File: src/rtl/apb_master_bridge.sv
// APB requester: one command in, one SETUP/ACCESS transfer out, one response back.
// Optional ACCESS timeout is built only when APB_MASTER_TIMEOUT_EN is defined.
module apb_master_bridge #(
    parameter int ADDR_WIDTH     = 32,
    parameter int DATA_WIDTH     = 32,
    parameter int TIMEOUT_CYCLES = 16
) (
    input  logic                  Pclk,
    input  logic                  Prst,
    input  logic                  cmd_valid,
    output logic                  cmd_ready,
    input  logic                  cmd_write,
    input  logic [ADDR_WIDTH-1:0] cmd_addr,
    input  logic [DATA_WIDTH-1:0] cmd_wdata,
    output logic                  rsp_valid,
    input  logic                  rsp_ready,
    output logic [DATA_WIDTH-1:0] rsp_rdata,
    output logic                  rsp_err,
    output logic [ADDR_WIDTH-1:0] Paddr,
    output logic                  Pselx,
    output logic                  Penable,
    output logic                  Pwrite,
    output logic [DATA_WIDTH-1:0] Pwdata,
    input  logic                  Pready,
    input  logic                  Pslverr,
    input  logic [DATA_WIDTH-1:0] Prdata,
    output logic [1:0]            fsm_state
);

    localparam logic [1:0] IDLE   = 2'd0;
    localparam logic [1:0] SETUP  = 2'd1;
    localparam logic [1:0] ACCESS = 2'd2;
    localparam logic [1:0] RESP   = 2'd3;

    logic [1:0] state;

    // Handshakes: a beat moves on a rising edge where valid and ready are both
    // high; valid and its payload stay stable until then, and ready never
    // depends on valid. cmd_ready is high only in IDLE.
    assign cmd_ready = (state == IDLE);
    assign fsm_state = state;

`ifdef APB_MASTER_TIMEOUT_EN
    localparam int CW = $clog2(TIMEOUT_CYCLES + 1);
    logic [CW-1:0] tmo_cnt;

    always_ff @(posedge Pclk) begin
        if (Prst || state != ACCESS) begin
            tmo_cnt <= '0;
        end else if (!Pready) begin
            tmo_cnt <= tmo_cnt + 1'b1;
        end
    end

    // True on the ACCESS cycle whose wait would bring the count to the limit.
    logic tmo_hit;
    assign tmo_hit = (tmo_cnt == CW'(TIMEOUT_CYCLES - 1));
`endif

    always_ff @(posedge Pclk) begin
        if (Prst) begin
            state     <= IDLE;
            Pselx     <= 1'b0;
            Penable   <= 1'b0;
            Pwrite    <= 1'b0;
            Paddr     <= '0;
            Pwdata    <= '0;
            rsp_valid <= 1'b0;
            rsp_rdata <= '0;
            rsp_err   <= 1'b0;
        end else begin
            case (state)
                IDLE: begin
                    if (cmd_valid) begin
                        Pwrite  <= cmd_write;
                        Paddr   <= cmd_addr;
                        Pwdata  <= cmd_wdata;
                        Pselx   <= 1'b1;
                        Penable <= 1'b0;
                        state   <= SETUP;
                    end
                end
                SETUP: begin
                    Penable <= 1'b1;
                    state   <= ACCESS;
                end
                ACCESS: begin
                    if (Pready) begin
                        rsp_err   <= Pslverr;
                        rsp_rdata <= Pwrite ? '0 : Prdata;
                        rsp_valid <= 1'b1;
                        Pselx     <= 1'b0;
                        Penable   <= 1'b0;
                        state     <= RESP;
                    end
`ifdef APB_MASTER_TIMEOUT_EN
                    else if (tmo_hit) begin
                        rsp_err   <= 1'b1;
                        rsp_rdata <= '0;
                        rsp_valid <= 1'b1;
                        Pselx     <= 1'b0;
                        Penable   <= 1'b0;
                        state     <= RESP;
                    end
`endif
                end
                RESP: begin
                    if (rsp_ready) begin
                        rsp_valid <= 1'b0;
                        state     <= IDLE;
                    end
                end
                default: state <= IDLE;
            endcase
        end
    end

endmodule

File: config.mk
export PLATFORM = asap7
export DESIGN_NAME = apb_master_bridge
export DESIGN_NICKNAME = d
export VERILOG_FILES = /design/src/rtl/apb_master_bridge.sv
export SDC_FILE = /design/constraint.sdc
export NUM_CORES = 1
export LEC_CHECK = 0
export BUFFER_PORTS_ARGS = -buffer_cell BUFx3_ASAP7_75t_R
export CORE_AREA = 1 1 13.3 13.5
export CORNER = TC
export DETAILED_ROUTE_END_ITERATION = 8
export DIE_AREA = 0 0 14.3 14.5
export PLACE_DENSITY = 0.77
export SYNTH_ARGS = -nofsm -noshare
export SYNTH_HDL_FRONTEND = slang
export SYNTH_SLANG_ARGS = --single-unit
export TNS_END_PERCENT = 5
File: constraint.sdc
# times in ps, capacitances in fF
create_clock -name Pclk -period 200 [get_ports Pclk]
set_input_delay 20 -clock Pclk [delete_from_list [all_inputs] [get_ports Pclk]]
set_output_delay 20 -clock Pclk [all_outputs]
set_load 10 [all_outputs]
Word level (Yosys, flattened, before mapping)
Index checks and enable logic that the tools add are counted.
{ "totals": {"register_bits": 103, "latchBits": 0, "mem_bits_rw": 0, "mem_bits_ro": 0, "input_bits": 103, "wordCells": 38, "n_memories": 0} }
{ "classes": {"add_sub_neg": 0, "n_mul": 0, "div": 0, "n_lt_le_gt_ge": 0, "n_eq_ne": 6, "shifts": 0, "muxes": 13, "n_bitwise": 0, "reduce_logical": 10} }
{ "op_table": {"columns": ["cell", "n"], "rows": [
  ["$mux W32", 1],
  ["$reduce_and A3 Y1", 4],
  ["$pmux W2 S4", 1],
  ["$mux W2", 3],
  ["$ne A2 B2 Y1 const B", 3],
  ["$mux W1", 5],
  ["$eq A2 B2 Y1 const B", 2],
  ["$pmux W1 S2", 2],
  ["$reduce_and A2 Y1", 2],
  ["$reduce_bool A2 Y1", 2],
  ["$pmux W1 S3", 1],
  ["$reduce_bool A3 Y1", 1],
  ["$eq A2 B1 Y1 const B", 1],
  ["$logic_not A2 Y1", 1]
]} }

Logic depth before layout (Yosys ltp)
Gate-level depths: netlist of the first run.
{ "depth": {"depth_word": 3, "depth_mapped": 6} }

Worst setup path after synthesis of the first run
Ideal clock, no wire load.
{ "synth_timing": {"path_kind": "reg-to-reg", "from": "register state[0] (netlist: fsm_state[0])", "to": "register rsp_rdata[0]", "setup_ps": 5.7, "t_arrival_ps": 211.9, "slack_ps": -17.6, "stages_incl_launch_ff": 5, "path_buffers": 1, "cell_sequence": "DFFHQNx1 > INVx2 > OR3x1 > BUFx3 > AO21x2"} }
{ "synth_between": {"elab_chain_len": 2} }
{ "synth_lines": {"columns": ["element", "line_no", "rtl"], "rows": [
  ["from (decl)", "35", "logic [1:0] state;"],
  ["from (signal assigned)", "62", "state <= IDLE;"],
  ["from (signal assigned)", "80", "state <= SETUP;"],
  ["from (signal assigned)", "85", "state <= ACCESS;"],
  ["$eq A2 B2 Y1", "72", "case (state)"],
  ["$reduce_and A2 Y1 (no source line)", null, null],
  ["to (signal assigned)", "90", "rsp_rdata <= Pwrite ? '0 : Prdata;"],
  ["to (decl)", "17", "output logic [DATA_WIDTH-1:0] rsp_rdata,"]
]} }
No other way between the ends.
A chain may end at the register's enable or synchronous reset.

Final worst setup path of the first run
{ "layout_timing": {"from": "register state[1] (netlist: fsm_state[1])", "to": "register Paddr[19]"} }
{ "layout_between": {"elab_chain_len": 2} }
{ "layout_lines": {"columns": ["element", "line_no", "rtl"], "rows": [
  ["$logic_not A2 Y1", "72", null],
  ["$reduce_and A2 Y1 (no source line)", null, null],
  ["to (signal assigned)", "76", "Paddr <= cmd_addr;"],
  ["to (decl)", "19", "output logic [ADDR_WIDTH-1:0] Paddr,"]
]} }
No other way between the ends.

==> qor.csv, run 1 <==
stage,metric,value,unit
worst_setup_path,timing.critical_path.fanout_max,33,
cts,cts_inserted_buffers,9,
worst_setup_path,required,261,ps
hold_path,hold_class,input pin to flip-flop,
worst_setup_path,timing.critical_path.slowest_cell_delay,71,ps
worst_setup_path,worst-endpoint-arrival,296,ps
synth,number_of_distinct_library_cell_variants_in_the_gate_level_netlist_after_synthesis,22,
place,hpwl,1170,microns
worst_setup_path,endpoint_kind,flip-flop,
synth,synth_compound_gate_area_share,17.4,%
power,power.share.switching,35.2,%
drt,dr.pass1.iters,4,
power,cellPowerDensity,17300,nW/um^2
place,dp_slack,-16.7,ps
drt,detail_route.wirelength,1900,microns
timing,post-route-period-util,117,%
floorplan,die_w,14.3,microns
cells_and_area,final_design_area_no_fill,105,sq um
cells_and_area,commonest_cells_after_routing_fill_and_taps_aside,"BUFx3 (159), BUFx2 (137), DFFHQNx1 (101)",
synth,yosys.area_share.xor_xnor,0,%
synth,synthAdderAreaFrac,0,%
worst_setup_path,reg_to_reg_critical_path_endpoint,Paddr[19],
place,port_buffers,206,
timing,postLayoutSetupSlackWorst,-34.6,ps
floorplan,design.core.area,152,sq um
cells_and_area,fin_cells,973,
worst_setup_path,worst_setup_path_start_kind,flip-flop,
cts,tritoncts_clock_tree,built,
worst_setup_path,cell_breakdown_of_the_critical_path,"BUFx3, NAND3x2, BUFx24, NAND2x1, OA211x2",
floorplan,ios,207,
synth,synth.cell_area,66.9,sq um
cts,clk-insertion-delay-late,65,ps
timing,clock_skew,3.95,ps
synth,post_synth_and_or_nand_nor_area_fraction,24.2,%
run,cap_viol_max_count,0,
global_routing,grt_first_pass_wirelength,2800,microns
outcome,violations_in_the_final_reports,negative setup slack,
global_routing,first_global_vias,6130,
floorplan,fp.dieArea,207,sq um
cells_and_area,antennaDiodeCount,0,
place,dp_cells,807,
cts,h_tree_depth,3,
synth,mappedNetlistNets,636,
cts,clock_tree.buffer_depth,2,
synth,synth_cells,533,
drt,drc_errors,0,
drt,detail_route.iter0.violations,119,
place,gp_congestion,0.562,
timing,timing_max_transition_violations_final,0,
timing,grt_setup_unrepaired,yes,
power,worst_vdd_rail_ir_drop,0.00606,V
cells_and_area,area_growth,56.9,%
outcome,status,"complete, but fails checks",
worst_setup_path,crit_slowest_cell,DFFHQNx2,
power,clockPowerShare,19.8,%
cells_and_area,n_fill_cell,659,
synth,yosys_warnings,1,
cts,cts-root-buf,BUFx4,
timing,final.setup.tns,-2195,ps
hold_path,timing.hold.worst_endpoint,rsp_valid,
hold_path,beginning_of_the_worst_hold_path,rsp_ready,
power,p_seq_share,40.1,%
cts,clock-sinks,103,
global_routing,groute.usage.overall,10.3,%
drt,route.detailed.wl_per_inst,1.95,microns
floorplan,floorplan.die.height,14.5,microns
timing,setup_violations,104,
global_routing,grt_max_degree,54,
timing,worstMarginPinSlew,85.4,ps
synth,avgSynthCellArea,0.126,sq um
worst_setup_path,reg2reg_setup_slack,-35,ps
timing,finalHoldViolCount,0,
synth,seq_total_area_yosys,44.9,%
power,net_switching_power,638,uW
place,placed_area,86.3,sq um
worst_setup_path,rr_startpoint,fsm_state[1],
hold_path,hold_path_depth,4,
floorplan,std_cell_rows,46,
timing,timing.fmax,4.26,GHz
drt,via_count,6114,
synth,synth_seq_cells,103,
power,leakagePower,0.109,uW
worst_setup_path,critical_path_class,flip-flop to flip-flop,
power,power.combinational.fraction,40.1,%
worst_setup_path,r2r_cells,5,
floorplan,floorplan.initialDensity,44.0,%
timing,slew_headroom,73.3,%
cells_and_area,drive_gt1_share,58.6,%
drt,route.antenna.remaining_nets,0,
synth,synth_comb_area_leader,simple AND/OR/NAND/NOR gates,
cts,clock_pin_transition_on_the_worst_setup_and_hold_timing_paths,27,ps
power,internal-power,1180,uW
global_routing,overflow,0,
cells_and_area,fin_nets,981,
timing,final.min_clock_period,235,ps
drt,via_per_inst,6.28,
cells_and_area,mostFrequentLayoutCell,BUFx3,
==> power by group through the flow <==
stage	logic (uW)	registers [uW]	clock network, uW
finish	728	727	358
global route	747	730	375
CTS	663	726	359
detailed placement	591	752	0
global placement	586	752	0
floorplan	442	747	0
==> per-layer routing <==
metal | track usage [%] | share of wire (%) | wire length, microns | vias up
M1 | - | - | - | 2415
M3 | 22.7 | 53 | 1010 | 398
M4 | 3.72 | 8.3 | 158 | 146
M6 | 0 | 0 | 0 | 0
M5 | 4.69 | 6.0 | 114 | 0
M2 | 18.9 | 32 | 613 | 3155
M7 | 0 | 0 | 0 | -
==> state kept, by name, indices dropped and copies added (netlist names) <==
name / flops
Paddr: 32
Penable: 1
Pselx: 1
Pwdata: 32
Pwrite: 1
fsm_state: 2
rsp_err: 1
rsp_rdata: 32
rsp_valid: 1
==> metrics by stage <==
stage / hold slack (ps) / util (%) / power, uW
floorplan: 33.8 / - / 1190
global placement: 52.2 / 56.7 / 1340
detailed placement: 52.1 / 56.7 / 1340
CTS: 0.470 / 65.5 / 1750
global route: 0.646 / 69.0 / 1850
finish: 4.49 / 69.0 / 1810
==> what timing repair did <==
item,CTS,global route
gates resized for setup,26,126
pin swaps,1,2
setup buffers,6,6
endpoints found under the hold margin,72,0
cloned,1,3
setup endpoints to repair,96,162
hold buffers,136,0
==> cells in the mapped netlist <==
cell type	n	area, sq um
AND5x1	33	3.85
NOR2x1	36	3.15
INVx3	1	0.0729
BUFx2	32	2.33
NAND2x1	69	6.04
AO31x2	1	0.233
NAND3x2	1	0.292
DFFHQNx1	103	30.0
BUFx12f	3	0.787
AO32x1	1	0.117
AO21x2	6	0.612
BUFx4f	1	0.117
BUFx3	6	0.525
OA21x2	2	0.204
BUFx6f	4	0.583
OA31x2	1	0.219
AO21x1	28	2.45
OA211x2	67	7.81
AND2x2	32	2.80
OR3x1	1	0.0875
INVx1	103	4.51
INVx2	2	0.117
==> critical path: cells and delay by family (launching register included) <==
family / cells / cell delay (ps)
AND/OR/NAND/NOR: 2 / 45
AO/OA/AOI/OAI: 1 / 37
buffers and inverters: 2 / 68
flip-flops: 1 / 71
==> final cells by class <==
type,count,area [sq um],share of cell area (%)
Clock buffer,12,1.63,1.56
Tap cell,92,2.68,2.56
Inverter,106,4.81,4.58
Clock inverter,2,0.146,0.139
Timing Repair Buffer,380,37.2,35.4
Multi-Input combinational cell,278,28.4,27.1
Sequential cell,103,30.1,28.6
==> kinds of logic after synthesis <==
family / count (synthesis)
compound gates: 106
flops: 103
simple gates: 172
buf+inv: 152
==> worst max path at each step <==
stage / to / start / depth (start not counted)
global route: cmd_ready / fsm_state[0] / 4
finish: Paddr[19] / fsm_state[1] / 5
detailed placement: Paddr[8] / fsm_state[0] / 4
global placement: Paddr[10] / fsm_state[0] / 4
CTS: cmd_ready / fsm_state[0] / 4
floorplan: rsp_rdata[0] / fsm_state[0] / 4
No activity file was read; power rests on OpenSTA's default activity.
==> run 2, diff against run 1 <==
ABC_AREA = 1   (was default)
CORE_AREA = 1 1 14.6 14.8   (was 1 1 13.3 13.5)
DIE_AREA = 0 0 15.6 15.8   (was 0 0 14.3 14.5)
GPL_TIMING_DRIVEN = 0   (was default)
PLACE_DENSITY = 0.74   (was 0.77)
==> run 2 against run 1 <==
The run still ends with negative setup slack unresolved. Critical path type unchanged. Count of clock-buffer cells in the layout stayed put. Combinational power is 41% higher. Largest power group unchanged. Critical path depth is 2 higher. Highest routed layer unchanged. First-iteration DRC count is 36% lower. Cell area is 14% higher. Flip-flop and latch count stayed put. Synthesized cell count is 12% higher. Setup slack better by 15 ps.
==> qor.csv, run 2 <==
stage,metric,value,unit
outcome,status,"complete, but fails checks",
outcome,violations_in_the_final_reports,negative setup slack,
timing,postLayoutSetupSlackWorst,-19.7,ps
place,gp_congestion,0.556,
global_routing,grt_max_degree,16,
worst_setup_path,worst-endpoint-arrival,273,ps
hold_path,timing.hold.worst_endpoint,Pwdata[17],
drt,detail_route.wirelength,1940,microns
cts,clk-insertion-delay-late,65,ps
global_routing,overflow,0,
hold_path,hold_class,input pin to flip-flop,
drt,m3_wirelength,945,microns
synth,synth_top_cells_by_count,"DFFHQNx1 (103), INVx1 (103), OAI21x1 (100)",
timing,post-route-period-util,110,%
drt,detail_route.wirelength.m2,707,microns
place,port_buffers,205,
cells_and_area,antennaDiodeCount,0,
global_routing,grt_first_pass_wirelength,3140,microns
cts,clock-sinks,103,
worst_setup_path,timing.critical_path.fanout_max,10,
timing,setup_violations,101,
worst_setup_path,reg_to_reg_critical_path_endpoint,Paddr[20],
power,leakagePower,0.117,uW
timing,finalHoldViolCount,0,
worst_setup_path,cp-startpoint,fsm_state[0],
place,placed_area,102,sq um
drt,route.detailed.wl_per_inst,1.76,microns
cells_and_area,fin_cells,1103,
worst_setup_path,rr_startpoint,fsm_state[0],
place,dp_cells,903,
cts,cts_inserted_buffers,9,
floorplan,design.core.area,183,sq um
timing,timing.fmax,4.55,GHz
synth,yosys_warnings,1,
floorplan,fp.dieArea,246,sq um
synth,mappedNetlistNets,701,
synth,avgSynthCellArea,0.135,sq um
power,cellPowerDensity,17500,nW/um^2
cells_and_area,reg.largest.list,"Paddr x32, Pwdata x32, rsp_rdata x32",
synth,asyncSetResetFlopFracSynth,0,%
worst_setup_path,critical_path_class,flip-flop to flip-flop,
synth,seq_total_area_yosys,37.1,%
synth,synth_top_area_cell,DFFHQNx1,
floorplan,floorplan.initialDensity,44.2,%
cells_and_area,drive_gt1_share,58.0,%
global_routing,groute.usage.overall,9.81,%
hold_path,hold_path_depth,5,
timing,grt_setup_unrepaired,yes,
synth,synth_top_flop_cell,DFFHQNx1,
drt,via_per_inst,5.76,
timing,clock_skew,3.56,ps
cells_and_area,commonest_cells_after_routing_fill_and_taps_aside,"BUFx3 (184), BUFx2 (180), DFFHQNx1 (103)",
floorplan,floorplan.die.height,15.8,microns
drt,dr.pass1.iters,3,
place,hpwl,1380,microns
worst_setup_path,reg2reg_setup_slack,-20,ps
synth,yosysTopAreaCellShare,37.1,%
global_routing,first_global_vias,6629,
worst_setup_path,worst_setup_path_start_kind,flip-flop,
timing,worstMarginPinSlew,70.0,ps
place,dp_slack,-14.4,ps
cts,clock_tree.buffer_depth,2,
hold_path,beginning_of_the_worst_hold_path,cmd_wdata[17],
drt,drc_errors,0,
cells_and_area,final_design_area_no_fill,120,sq um
worst_setup_path,r2r_cells,7,
cts,tritoncts_clock_tree,built,
worst_setup_path,endpoint_kind,flip-flop,
cells_and_area,postLayoutCoreUtil,65.6,%
floorplan,std_cell_rows,50,
timing,timing_max_transition_violations_final,0,
synth,synth_cells,598,
cts,clock_pin_transition_on_the_worst_setup_and_hold_timing_paths,30,ps
cts,cts-root-buf,BUFx4,
cells_and_area,area_growth,48.2,%
drt,via_count,6348,
drt,m4_wirelength,189,microns
cells_and_area,fin_nets,1103,
synth,synth.cell_area,81.0,sq um
synth,number_of_distinct_library_cell_variants_in_the_gate_level_netlist_after_synthesis,25,
cells_and_area,mostFrequentLayoutCell,BUFx3,
run,cap_viol_max_count,0,
cts,h_tree_depth,3,
timing,slew_headroom,78.1,%
floorplan,die_w,15.6,microns
drt,detail_route.iter0.violations,76,
timing,final.min_clock_period,220,ps
synth,synth_seq_cells,103,
drt,route.antenna.remaining_nets,0,
synth,ys_top_cells_by_area,"DFFHQNx1 (37%), OAI21x1 (14%), AND2x2 (8.3%)",
timing,whs,3.84,ps
floorplan,ios,207,
power,worst_vdd_rail_ir_drop,0.00518,V
worst_setup_path,required,253,ps
==> run 2: cell count changes in the layout (fill, tap and decap cells not counted), moves of 35 or more <==
cell / delta
OAI21x1: +100
OA211x2: -67
NAND2x1: -64
AND2x2: +45
BUFx2: +43
AOI21x1: +35
==> run 2: timing repair <==
action	CTS	global route
pin swaps	5	6
resized for setup	31	48
endpoints found under the hold margin	102	0
gates cloned	2	0
hold buffers	171	0
setup endpoints to repair	72	130
setup buffers	13	0
==> run 2: per-layer routing <==
layer	track usage [%]	part of all wire, %	vias to the layer above
M1	-	-	2623
M2	20.5	36	3243
M3	20.1	49	378
M4	3.99	9.7	104
M5	3.36	5.2	0
M6	0	0	0
M7	0	0	-
==> run 2: layout make-up <==
| cell class | instances | area, sq um |
|---|---|---|
| buffer | 43 | 6.75 |
| sequential | 103 | 30.0 |
| tap | 100 | 2.92 |
| timing repair buffer | 391 | 34.0 |
| clock inverter | 2 | 0.175 |
| fill | 827 | 63.0 |
| clock buffer | 12 | 1.36 |
| inverter | 106 | 4.83 |
| multi-input combinational | 346 | 39.9 |
==> run 2: logic make-up (layout without fill, tap and decap cells) <==
logic type / count (synthesis) / count (layout) / synth area share (%)
compound gates: 138 / 138 / 20.0
simple gates: 208 / 208 / 29.3
buf+inv: 149 / 554 / 13.7
flops: 103 / 103 / 37.1
==> run 2: through the flow <==
stage / TNS [ps] / total power [uW]
2_1_floorplan: -45.3 / 1480
3_3_place_gp: -528 / 1670
3_5_place_dp: -601 / 1670
4_1_cts: -1459 / 2090
5_1_grt: -2363 / 2160
6_report: -1409 / 2100
==> run 2: how the worst max path moves through the flow <==
stage	cells past startpoint	endpoint	slack, ps
2_1_floorplan	6	rsp_err	-1
3_3_place_gp	6	Paddr[10]	-13
3_5_place_dp	6	Paddr[22]	-14
4_1_cts	7	Paddr[20]	-20
5_1_grt	7	Paddr[14]	-28
6_report	7	Paddr[20]	-20
==> run 2: worst max-delay path, stage by stage (launching register included) <==
cell	delay, ps
DFFHQNx1	57
BUFx6f	25
BUFx6f	19
NAND3x2	24
BUFx12f	28
BUFx12f	23
OAI21x1	15
NOR2x2	11
==> run 2: report_power, final <==
part / internal, uW / total [uW] / switching [uW]
sequential: 704 / 738 / 34.6
clock: 126 / 325 / 199
combinational: 456 / 1030 / 578
